## config.mk

```make
export PLATFORM = asap7
export DESIGN_NAME = tap_controller
export DESIGN_NICKNAME = d
export VERILOG_FILES = /design/src/rtl/tap_controller.sv
export SDC_FILE = /design/constraint.sdc
export NUM_CORES = 1
export LEC_CHECK = 0
export BUFFER_PORTS_ARGS = -buffer_cell BUFx2_ASAP7_75t_R
export CELL_PAD_IN_SITES_DETAIL_PLACEMENT = 1
export CELL_PAD_IN_SITES_GLOBAL_PLACEMENT = 1
export CORE_MARGIN = 1.2
export CORE_UTILIZATION = 47
export CORNER = TC
export CTS_CLUSTER_SIZE = 25
export DETAILED_ROUTE_END_ITERATION = 6
export PLACE_DENSITY_LB_ADDON = 0.1
export SYNTH_ARGS = -nofsm -noshare
export SYNTH_HDL_FRONTEND = slang
export SYNTH_SLANG_ARGS = --single-unit
```

## constraint.sdc

```tcl
# times in ps, capacitances in fF
create_clock -name TCK -period 350 [get_ports TCK]
set_input_delay 17.5 -clock TCK [delete_from_list [all_inputs] [get_ports TCK]]
set_output_delay 17.5 -clock TCK [all_outputs]
set_load 0.5 [all_outputs]
```

## src/rtl/tap_controller.sv

```systemverilog
// IEEE 1149.1-style TAP controller with instruction register and BSR strobe decode.
// Optional IDCODE data register enabled by defining TAP_IDCODE_EN.
//
// state  | meaning
// -------+----------------------------------------------
// TLR  F | test-logic-reset, IR forced to reset instruction
// RTI  C | run-test/idle
// SDR  7 | select-DR-scan
// CDR  6 | capture-DR (BSC capture strobe when BSR selected)
// SHD  2 | shift-DR
// E1D  1 | exit1-DR
// PDR  3 | pause-DR, shift registers hold
// E2D  0 | exit2-DR
// UDR  5 | update-DR (BSC update strobe when BSR selected)
// SIR  4 | select-IR-scan
// CIR  E | capture-IR, IR shift register loads 0..01
// SHI  A | shift-IR
// E1I  9 | exit1-IR
// PIR  B | pause-IR
// E2I  8 | exit2-IR
// UIR  D | update-IR, shift register copied into IR
module tap_controller #(
    parameter int          IR_W       = 4,
    parameter logic [31:0] IDCODE_VAL = 32'h1000_0001
) (
    input  logic       TCK,
    input  logic       TRST_n,
    input  logic       TMS,
    input  logic       TDI,
    input  logic       BSR_so,
    output logic       TDO,
    output logic       TDO_oe,
    output logic       Shift_DR,
    output logic       Mode,
    output logic       BSC_Cap_t_clk,
    output logic       BSC_Up_t_clk,
    output logic [3:0] state
);

    typedef enum logic [3:0] {
        ST_TLR = 4'hF, ST_RTI = 4'hC, ST_SEL_DR = 4'h7, ST_CAP_DR = 4'h6,
        ST_SH_DR = 4'h2, ST_EX1_DR = 4'h1, ST_PS_DR = 4'h3, ST_EX2_DR = 4'h0,
        ST_UP_DR = 4'h5, ST_SEL_IR = 4'h4, ST_CAP_IR = 4'hE, ST_SH_IR = 4'hA,
        ST_EX1_IR = 4'h9, ST_PS_IR = 4'hB, ST_EX2_IR = 4'h8, ST_UP_IR = 4'hD
    } tap_state_t;

    localparam logic [IR_W-1:0] IR_EXTEST = '0;
    localparam logic [IR_W-1:0] IR_SAMPLE = IR_W'(1);
    localparam logic [IR_W-1:0] IR_CAP    = IR_W'(1);
`ifdef TAP_IDCODE_EN
    localparam logic [IR_W-1:0] IR_IDCODE = IR_W'(2);
    localparam logic [IR_W-1:0] IR_RST    = IR_IDCODE;
`else
    localparam logic [IR_W-1:0] IR_RST    = '1;
`endif

    if (IR_W < 2 || IDCODE_VAL[0] != 1'b1) begin : g_bad_param
        $error("tap_controller: IR_W must be >= 2 and IDCODE_VAL[0] must be 1");
    end

    tap_state_t      cur_state, nxt_state;
    logic [IR_W-1:0] ir, ir_sr;
    logic            bypass_bit;
    logic            sel_bsr;
`ifdef TAP_IDCODE_EN
    logic [31:0]     id_sr;
    logic            sel_id;
`endif

    always_ff @(posedge TCK) begin
        if (!TRST_n) cur_state <= ST_TLR;
        else         cur_state <= nxt_state;
    end

    always_comb begin
        nxt_state = ST_TLR;
        case (cur_state)
            ST_TLR:    nxt_state = TMS ? ST_TLR    : ST_RTI;
            ST_RTI:    nxt_state = TMS ? ST_SEL_DR : ST_RTI;
            ST_SEL_DR: nxt_state = TMS ? ST_SEL_IR : ST_CAP_DR;
            ST_CAP_DR: nxt_state = TMS ? ST_EX1_DR : ST_SH_DR;
            ST_SH_DR:  nxt_state = TMS ? ST_EX1_DR : ST_SH_DR;
            ST_EX1_DR: nxt_state = TMS ? ST_UP_DR  : ST_PS_DR;
            ST_PS_DR:  nxt_state = TMS ? ST_EX2_DR : ST_PS_DR;
            ST_EX2_DR: nxt_state = TMS ? ST_UP_DR  : ST_SH_DR;
            ST_UP_DR:  nxt_state = TMS ? ST_SEL_DR : ST_RTI;
            ST_SEL_IR: nxt_state = TMS ? ST_TLR    : ST_CAP_IR;
            ST_CAP_IR: nxt_state = TMS ? ST_EX1_IR : ST_SH_IR;
            ST_SH_IR:  nxt_state = TMS ? ST_EX1_IR : ST_SH_IR;
            ST_EX1_IR: nxt_state = TMS ? ST_UP_IR  : ST_PS_IR;
            ST_PS_IR:  nxt_state = TMS ? ST_EX2_IR : ST_PS_IR;
            ST_EX2_IR: nxt_state = TMS ? ST_UP_IR  : ST_SH_IR;
            ST_UP_IR:  nxt_state = TMS ? ST_SEL_DR : ST_RTI;
            default:   nxt_state = ST_TLR;
        endcase
    end

    // TLR acts as a continuous reset of all scan registers, not just the state.
    always_ff @(posedge TCK) begin
        if (!TRST_n || cur_state == ST_TLR) begin
            ir         <= IR_RST;
            ir_sr      <= '0;
            bypass_bit <= 1'b0;
        end else begin
            case (cur_state)
                ST_CAP_IR: ir_sr <= IR_CAP;
                ST_SH_IR:  ir_sr <= {TDI, ir_sr[IR_W-1:1]};
                ST_UP_IR:  ir    <= ir_sr;
                ST_CAP_DR: bypass_bit <= 1'b0;
                ST_SH_DR:  bypass_bit <= TDI;
                default: ;
            endcase
        end
    end

`ifdef TAP_IDCODE_EN
    always_ff @(posedge TCK) begin
        if (!TRST_n || cur_state == ST_TLR) begin
            id_sr <= IDCODE_VAL;
        end else if (cur_state == ST_CAP_DR) begin
            id_sr <= IDCODE_VAL;
        end else if (cur_state == ST_SH_DR) begin
            id_sr <= {TDI, id_sr[31:1]};
        end
    end
`endif

    always_comb begin
        sel_bsr       = (ir == IR_EXTEST) || (ir == IR_SAMPLE);
`ifdef TAP_IDCODE_EN
        sel_id        = (ir == IR_IDCODE);
`endif
        Mode          = (ir == IR_EXTEST) && (cur_state != ST_TLR);
        Shift_DR      = sel_bsr && (cur_state == ST_SH_DR);
        BSC_Cap_t_clk = sel_bsr && (cur_state == ST_CAP_DR);
        BSC_Up_t_clk  = sel_bsr && (cur_state == ST_UP_DR);
        TDO_oe        = (cur_state == ST_SH_DR) || (cur_state == ST_SH_IR);
        TDO           = 1'b0;
        if (cur_state == ST_SH_IR) begin
            TDO = ir_sr[0];
        end else if (cur_state == ST_SH_DR) begin
            if (sel_bsr) TDO = BSR_so;
`ifdef TAP_IDCODE_EN
            else if (sel_id) TDO = id_sr[0];
`endif
            else TDO = bypass_bit;
        end
    end

    assign state = cur_state;

endmodule
```

==> flow_summary_export.csv, run 1 <==
group,metric,value,unit
outcome,status,"finished, final reports clean",
setup_path,cpPeakStageDelay,99,ps
floorplanning,die_w,7.50,µm
routing,routed-via-count,915,
global_routing,global_route_wire_length_before_repair,418,µm
setup_path,critical_path_buf_inv_count,2,
setup_path,critical_path.startpoint_type,"flop",
floorplanning,fp.dieArea,56.2,µm²
flow_run,max-cap-violations,0,
routing,drtAntennaViolNets,0,
sta,grt_setup_unrepaired,"no",
floorplanning,floorplan.io_pins,15,
hold_path,hold_path.class,"primary input to flop",
cts,htree_levels,1,
setup_path,path_delay_family,"flip-flops",
cts,cts_root_buf,"BUFx2",
power_and_ir_drop,vdd_drop_max,3.89,mV
cts,cts_inserted_buffers,3,
placement,pre_cts_slack,113,ps
cts,post_cts_setup_driven_buffer_insertion_count,0,
floorplanning,floorplan.core_area,24.4,µm²
yosys,postSynth.topFlopCell,"DFFHQNx1",
floorplanning,placement_rows,18,
cells_and_area,ratio_of_cells_with_drive_above_1_in_the_final_layout,0.437,
cts,cts-hold-fix-buffers,1,
yosys,synth-seq-area-share,0.310,
placement,finalWeightedCongestion,0.482,
routing,drt_pre_antenna_iters,2,
setup_path,critical_path_fanouts_max,15,
sta,fmax,3450,MHz
placement,buffer_ports.inserted,14,
setup_path,arrival,273,ps
cells_and_area,syn_to_final_growth,14.6,%
floorplanning,effective_utilization_at_floorplan,0.501,
cts,cts_resized,0,
sta,tightest_slew,133,ps
global_routing,maximum_number_of_pins_on_one_net_before_global_route_repair,18,
cts,clk-insertion-delay-late,42,ps
placement,hpwlAfterDp,184,µm
yosys,asyncSetResetFlopFracSynth,0,
yosys,synth.area.top_cells,"DFFHQNx1 (31%), OA31x2 (11%), AND4x1 (5.8%), OAI21x1 (5.7%), OA21x2 (5.0%)",
yosys,synth_seq_cells,13,
sta,skew,2.91,ps
cts,clkSlewWorstSetupHoldPaths,26,ps
power_and_ir_drop,p_leak,11.3,nW
routing,drtIter0Drc,39,
setup_path,worstPathCellList,"INVx1 > AND5x1 > AO21x1 > BUFx2",
yosys,synthDominantCellAreaShare,0.310,
yosys,post_synth_inst_count,91,
global_routing,gr-usage-all-layers,0.0560,
cells_and_area,n_antenna_cell,0,
global_routing,grt.overflow.total,0,
sta,fin_ws,60.0,ps
cts,numClockSinks,13,
sta,accumulated_negative_setup_slack,0,ps
sta,maxSlewViolCount,0,
setup_path,setup.worst_path.end_class,"output pin",
routing,via_per_inst,6.58,
setup_path,crit_type,"flop to output pin",
global_routing,first_global_vias,924,
sta,layout_min_cycle_time,290,ps
yosys,synth_cell_types,25,
sta,final_min_period_over_clock_period,0.829,
cells_and_area,design.final.nets,109,
cts,tritoncts,"done",
sta,headroom_to_the_max_slew_limit,0.583,
floorplanning,floorplan.die.height,7.50,µm
power_and_ir_drop,pwr_density_cell,8760,nW/µm²
yosys,synth_net_count,96,
yosys,mappedNetlistArea,12.2,µm²
setup_path,critPathSlowestCell,"DFFHQNx1",
routing,route.detailed.drc,0,
cts,cts_buffer_depth,2,
cells_and_area,postLayoutCoreUtil,0.573,
yosys,yosysTopAreaCell,"DFFHQNx1",
routing,route.final.wire_length,246,µm
routing,drt-wirelength-per-cell,1.77,µm
yosys,yosys_warnings,1,
sta,number_of_failing_hold_endpoints_at_the_final_stage,0,
setup_path,cp.required,333,ps
sta,setup-violations-final,0,
yosys,post_synth.cell_area_avg,0.134,µm²
## through the flow
step	cells	cell area (µm²)	power, mW	hold slack, ps
3_3_place_gp	134	13.6	0.0975	40.0
6_report	139	14.0	0.123	6.49
5_1_grt	139	14.0	0.127	6.61
3_5_place_dp	134	13.6	0.0981	40.4
4_1_cts	139	14.0	0.123	7.16
2_1_floorplan	91	12.2	0.0947	26.4
## logic make-up after synthesis
logic type,count (synthesis),share of synthesized area
DFF,13,0.310
buffers and inverters,19,0.106
and+or+nand+nor,31,0.252
AOI/OAI and AO/OA,28,0.332
## state kept, by name, summed over array words and instances, names as in the netlist
signal and flops:
bypass_bit 1, state 4, ir_sr 4, ir 4
## final cells by class
class / instances / area, µm²
well taps: 36 / 1.05
flip-flops and latches: 13 / 3.79
multi-input cells: 59 / 7.13
fillers: 180 / 10.4
repair buffers: 17 / 1.27
clock buffers: 4 / 0.292
inverters: 10 / 0.467
## cells in the final DEF, fill, tap and decap left out, drive strengths merged
master and instances:
AND3 4, INV 10, OR5 1, AO221 2, NAND2 4, BUF 21
DFFHQN 13, OAI22 1, AND5 5, AO211 1, OA31 6, OR2 2
NOR2 3, AND2 3, OR4 2, AO21 2, OA21 6, OA211 3
AO31 1, OAI21 6, AND4 7
## Yosys cell counts, drive strengths merged (3+ instances only)
| master | count |
|---|---|
| AND3 | 4 |
| AND4 | 7 |
| AND2 | 3 |
| OA21 | 6 |
| DFFHQN | 13 |
| OAI21 | 6 |
| OA211 | 3 |
| NOR2 | 3 |
| INV | 10 |
| AND5 | 5 |
| OA31 | 6 |
| BUF | 9 |
| NAND2 | 4 |
## final timing paths
| kind | start | end | slack (ps) | cells after the start |
|---|---|---|---|---|
| setup / recovery | state[3] | TDO | 60 | 4 |
| hold / removal | TMS | state[2] | 6 | 3 |
| setup reg to reg | state[0] | ir_sr[0] | 111 | 3 |
| hold reg to reg | ir[0] | ir[0] | 71 | 2 |
## report_power, final
| group | switching (mW) | leakage [nW] | internal [mW] |
|---|---|---|---|
| Sequential | 0.00559 | 2.85 | 0.0504 |
| Clock | 0.0146 | 0.273 | 0.0116 |
| Combinational | 0.0235 | 8.21 | 0.0170 |
| Total | 0.0436 | 11.3 | 0.0790 |
## layer usage
layer,routed length (µm),global-route usage,vias to the layer above
M3,119,0.112,53
M5,6,0.0193,0
M1,-,-,361
M7,0,0,-
M2,98,0.122,492
M6,0,0,0
M4,21,0.0181,9
## tightest hold or removal path, delay by kind of cell
family          cells  cell delay (ps)
compound gates      1               10
buf+inv             1               21
simple gates        1               15
Power figures use the tool's default switching activity.
==> inputs of run 2 (changes only) <==
- ABC_AREA: unset -> 1
- CORE_UTILIZATION: 47 -> 43
- clock period: 350 -> 290 ps (I/O delays scaled with it)
==> run 2 against run 1 <==
Routed wire length is 0.81% lower. Die area is 8.7% higher. Cell count is 15% higher. Area after synthesis is 3.3% higher. Sequential power is 50% higher. Non-clock buffer count is 1 higher. Critical endpoint is now Shift_DR. Highest routed layer unchanged.
==> flow_summary_export.csv, run 2 <==
group,metric,value,unit
cts,htree_levels,1,
global_routing,maximum_number_of_pins_on_one_net_before_global_route_repair,10,
floorplanning,effective_utilization_at_floorplan,0.460,
power_and_ir_drop,cellInternalPower,118,µW
cells_and_area,design.final.nets,128,
placement,buffer_ports.inserted,14,
yosys,postSynth.topFlopCell,"DFFHQNx1",
floorplanning,floorplan.io_pins,15,
cts,cts_resized,0,
sta,accumulated_negative_setup_slack,0,ps
cells_and_area,layout_commonest_cell,"BUFx2",
setup_path,cpPeakStageDelay,83,ps
setup_path,critical_path.startpoint_type,"flop",
sta,fmax,3650,MHz
yosys,synthDominantCellAreaShare,0.300,
yosys,yosys_warnings,1,
cts,cts_buffer_depth,2,
setup_path,worstPathCellList,"INVx4 > NAND2x2 > NOR2x1 > AND2x2 > BUFx2",
cts,clk-insertion-delay-late,43,ps
hold_path,hold_path.class,"primary input to flop",
global_routing,grt.overflow.total,0,
routing,m4RoutedLength,10,µm
yosys,synth.area.top_cells,"DFFHQNx1 (30%), NAND3x1 (11%), AO21x1 (8.3%), NOR2x1 (6.9%), NAND2x1 (6.2%)",
hold_path,hold-path-cell-count,4,
power_and_ir_drop,pwr_density_cell,14300,nW/µm²
yosys,post_synth.cell_area_avg,0.124,µm²
cells_and_area,n_antenna_cell,0,
cts,clkSlewWorstSetupHoldPaths,25,ps
routing,routed-via-count,869,
sta,setup-violations-final,0,
sta,hold_slack,13.0,ps
yosys,synth_cell_types,20,
sta,layout_min_cycle_time,274,ps
cells_and_area,final-seq-area,3.79,µm²
cts,cts_root_buf,"BUFx2",
sta,fin_ws,16.2,ps
outcome,status,"finished, final reports clean",
setup_path,critPathSlowestCell,"DFFHQNx1",
routing,route.detailed.drc,0,
routing,drt_pre_antenna_iters,2,
sta,tightest_slew,111,ps
routing,via_per_inst,5.43,
power_and_ir_drop,switching_pwr,96.5,µW
sta,maxSlewViolCount,0,
placement,hpwlAfterDp,198,µm
yosys,post_synth_inst_count,102,
cts,cts_inserted_buffers,3,
routing,drt-wirelength-per-cell,1.53,µm
floorplanning,fp.dieArea,61.1,µm²
setup_path,critical_path_fanouts_max,9,
yosys,synth_seq_cells,13,
placement,placed_cells,153,
cells_and_area,ratio_of_cells_with_drive_above_1_in_the_final_layout,0.295,
floorplanning,placement_rows,19,
setup_path,setup.worst_path.end_class,"output pin",
cts,tritoncts,"done",
yosys,mappedNetlistArea,12.6,µm²
yosys,synth_net_count,107,
power_and_ir_drop,vdd_drop_max,4.87,mV
cells_and_area,fillCellCount,218,
setup_path,worstRegToRegCells,6,
sta,grt_setup_unrepaired,"no",
yosys,asyncSetResetFlopFracSynth,0,
power_and_ir_drop,power.share.switching,0.451,
cts,numClockSinks,13,
flow_run,max-cap-violations,0,
sta,headroom_to_the_max_slew_limit,0.653,
routing,m3WireLength,129,µm
yosys,netlist_top_cells_count,"DFFHQNx1 (13), INVx1 (13), AO21x1 (12), NOR2x1 (10)",
sta,skew,2.75,ps
sta,number_of_failing_hold_endpoints_at_the_final_stage,0,
routing,drtIter0Drc,3,
floorplanning,die_w,7.82,µm
floorplanning,floorplan.core_area,27.4,µm²
cells_and_area,layoutNonFillerInstCount,160,
power_and_ir_drop,power.share.combinational,0.456,
setup_path,cp.required,276,ps
cells_and_area,syn_to_final_growth,18.4,%
cells_and_area,layout.cells.most_common_list,"BUFx2 (21), INVx1 (13), DFFHQNx1 (13)",
power_and_ir_drop,share_seq_of_total_power,0.393,
global_routing,first_global_vias,948,
setup_path,arrival,259,ps
yosys,yosysTopAreaCell,"DFFHQNx1",
power_and_ir_drop,p_leak,11.9,nW
yosys,synth-seq-area-share,0.300,
global_routing,gr-usage-all-layers,0.0556,
floorplanning,floorplan.die.height,7.82,µm
placement,finalWeightedCongestion,0.499,
placement,pre_cts_slack,59.6,ps
setup_path,crit_type,"flop to output pin",
cells_and_area,multi_input_comb_area,7.46,µm²
routing,route.final.wire_length,244,µm
sta,final_min_period_over_clock_period,0.944,
global_routing,global_route_wire_length_before_repair,417,µm
routing,drtAntennaViolNets,0,
power_and_ir_drop,power.share.clock,0.150,
routing,wl_m2,92,µm
run 2: power by group through the flow:
stage | registers [mW] | clock network, mW | logic (mW)
floorplan | 0.0803 | 0 | 0.0921
global placement | 0.0864 | 0 | 0.0968
detailed placement | 0.0865 | 0 | 0.0977
CTS | 0.0842 | 0.0330 | 0.0988
global route | 0.0851 | 0.0342 | 0.104
finish | 0.0842 | 0.0322 | 0.0978
run 2: metal layers:
metal,GRT usage,share of wire,up-vias
M3,0.124,0.53,27
M5,0.0226,0.049,0
M2,0.105,0.38,461
M1,-,-,366
M6,0,0,0
M7,0,0,-
M4,0.0165,0.041,15
run 2: layout make-up:
class | instances | share of cell area
multi-input cells | 69 | 0.500
repair buffers | 18 | 0.0888
well taps | 38 | 0.0741
flip-flops and latches | 13 | 0.254
clock buffers | 4 | 0.0195
inverters | 18 | 0.0644
run 2: path summary, 6_finish.rpt:
kind	start	to	slack, ps
worst max register to register	state[2]	state[1]	59
worst min register to register	bypass_bit	bypass_bit	66
worst min-delay path	TMS	state[3]	13
worst max-delay path	state[1]	Shift_DR	16
run 2: stage by stage:
step	util	power [mW]	instance area, µm²
floorplan	-	0.172	12.6
global placement	0.526	0.183	14.4
detailed placement	0.526	0.184	14.4
CTS	0.545	0.216	14.9
global route	0.545	0.224	14.9
finish	0.545	0.214	14.9
run 2: kinds of logic (layout without fill, tap and decap cells):
kind of cell	Yosys count	in the layout	share of synthesized area
xor gates and xnor gates	1	1	0.0127
DFF	13	13	0.300
AOI/OAI and AO/OA	24	24	0.194
buffers and inverters	20	40	0.109
and+or+nand+nor	44	44	0.385
run 2: worst max-delay path: cells and delay by family (launching register included):
kind	cells	cell delay (ps)
AND/OR/NAND/NOR	3	89
flip-flops	1	83
buffers and inverters	2	42
run 2: timing repair:
action	4_1_cts	5_1_grt
setup buffers	0	0
hold buffers	3	0
hold endpoints to repair	2	0
==> inputs of run 3 (changes only) <==
- ABC_CLOCK_PERIOD_IN_PS: unset -> 290
- CTS_CLUSTER_DIAMETER: unset -> 20
- RECOVER_POWER: unset -> 100
==> run 3 against run 2 <==
Routed wire length stayed put. Flip-flop and latch count stayed put. Combinational power is 3.6% lower. Highest routed layer unchanged.
==> flow_summary_export.csv, run 3 (synthesis results as in run 2) <==
group,metric,value,unit
setup_path,critical_path_fanouts_max,9,
cts,htree_levels,1,
cells_and_area,fillCellCount,219,
routing,drtIter0Drc,3,
power_and_ir_drop,p_leak,11.7,nW
cells_and_area,syn_to_final_growth,17.3,%
sta,final_min_period_over_clock_period,0.944,
hold_path,hold-path-cell-count,4,
placement,placed_cell_area,14.4,µm²
floorplanning,floorplan.core_area,27.4,µm²
cts,numClockSinks,13,
floorplanning,floorplan.io_pins,15,
hold_path,hold_path.class,"primary input to flop",
cells_and_area,layout.cells.most_common_list,"BUFx2 (22), INVx1 (14), DFFHQNx1 (13)",
cts,cts_inserted_buffers,3,
floorplanning,fp.dieArea,61.1,µm²
sta,number_of_failing_hold_endpoints_at_the_final_stage,0,
global_routing,first_global_vias,948,
setup_path,arrival,259,ps
power_and_ir_drop,vdd_drop_max,4.84,mV
global_routing,gr-usage-all-layers,0.0556,
flow_run,max-cap-violations,0,
sta,setup-violations-final,0,
sta,accumulated_negative_setup_slack,0,ps
placement,pre_cts_slack,59.6,ps
cts,cts_root_buf,"BUFx2",
routing,drtAntennaViolNets,0,
floorplanning,floorplan.die.height,7.82,µm
cells_and_area,finalInstanceArea,14.8,µm²
cells_and_area,ratio_of_cells_with_drive_above_1_in_the_final_layout,0.287,
cells_and_area,layout_commonest_cell,"BUFx2",
setup_path,worstPathCellList,"INVx4 > NAND2x2 > NOR2x1 > AND2x2 > BUFx2",
setup_path,cp.required,276,ps
setup_path,crit_type,"flop to output pin",
routing,route.final.wire_length,244,µm
sta,fin_ws,16.2,ps
setup_path,worstRegToRegCells,5,
global_routing,maximum_number_of_pins_on_one_net_before_global_route_repair,10,
setup_path,critPathSlowestCell,"DFFHQNx1",
placement,buffer_ports.inserted,14,
floorplanning,die_w,7.82,µm
routing,drt-wirelength-per-cell,1.53,µm
cts,clkSlewWorstSetupHoldPaths,25,ps
floorplanning,effective_utilization_at_floorplan,0.460,
power_and_ir_drop,pwr_density_cell,14200,nW/µm²
global_routing,grt.overflow.total,0,
sta,headroom_to_the_max_slew_limit,0.653,
power_and_ir_drop,total_power,211,µW
cts,tritoncts,"done",
cts,cts_resized,0,
sta,skew,2.71,ps
setup_path,cpPeakStageDelay,83,ps
routing,via_per_inst,5.41,
global_routing,global_route_wire_length_before_repair,417,µm
setup_path,setup.worst_path.end_class,"output pin",
cts,cts_buffer_depth,2,
placement,finalWeightedCongestion,0.499,
cells_and_area,n_antenna_cell,0,
routing,routed-via-count,865,
setup_path,reg2reg_slack,37,ps
placement,hpwlAfterDp,198,µm
cells_and_area,design.final.nets,128,
routing,drt_pre_antenna_iters,2,
sta,layout_min_cycle_time,274,ps
cts,clk-insertion-delay-late,43,ps
cts,post_cts_setup_driven_buffer_insertion_count,0,
sta,maxSlewViolCount,0,
sta,grt_setup_unrepaired,"no",
routing,route.detailed.drc,0,
floorplanning,placement_rows,19,
cells_and_area,postLayoutCoreUtil,0.540,
sta,fmax,3650,MHz
sta,tightest_slew,111,ps
setup_path,critical_path.startpoint_type,"flop",
outcome,status,"finished, final reports clean",
==> run 3: critical path: cells and delay by family (launching register included) <==
kind | cells | cell delay, ps
AND/OR/NAND/NOR | 3 | 89
buffers and inverters | 2 | 42
flip-flops | 1 | 83
==> run 3: worst paths after layout <==
path | endpoint | startpoint
worst max-delay path | Shift_DR | state[1]
worst min-delay path | state[3] | TMS
worst max register to register | bypass_bit | state[0]
worst min register to register | bypass_bit | bypass_bit
==> run 3: what timing repair did <==
action                                 in CTS  in global routing
hold buffers                                3                  0
endpoints found under the hold margin       2                  0
setup endpoints to repair                   0                  0
==> run 3: layout make-up <==
| class | count | area [µm²] | area share |
|---|---|---|---|
| Clock buffer | 4 | 0.292 | 0.0197 |
| Inverter | 18 | 0.904 | 0.0610 |
| Timing Repair Buffer | 18 | 1.31 | 0.0886 |
| Sequential cell | 13 | 3.79 | 0.256 |
| Tap cell | 38 | 1.11 | 0.0748 |
| Multi-Input combinational cell | 69 | 7.41 | 0.500 |
==> run 3: per-layer routing <==
layer  wire, µm  vias up  global-route usage
M7            0        -                   0
M6            0        0                   0
M5           12        0              0.0226
M4           10       15              0.0165
M3          129       27               0.124
M2           92      457               0.105
M1            -      366                   -
==> run 3: through the flow <==
stage | cells | hold WS, ps
final | 160 | 13.0
after global routing | 160 | 12.1
after CTS | 160 | 11.3
after detailed placement | 153 | 35.2
after global placement | 153 | 34.7
after floorplan | 102 | 8.78
==> run 3: where the power goes <==
group / leakage, nW / switching (mW) / internal, mW
Clock: 0.273 / 0.0181 / 0.0140
Combinational: 8.57 / 0.0606 / 0.0337
Sequential: 2.84 / 0.0162 / 0.0680
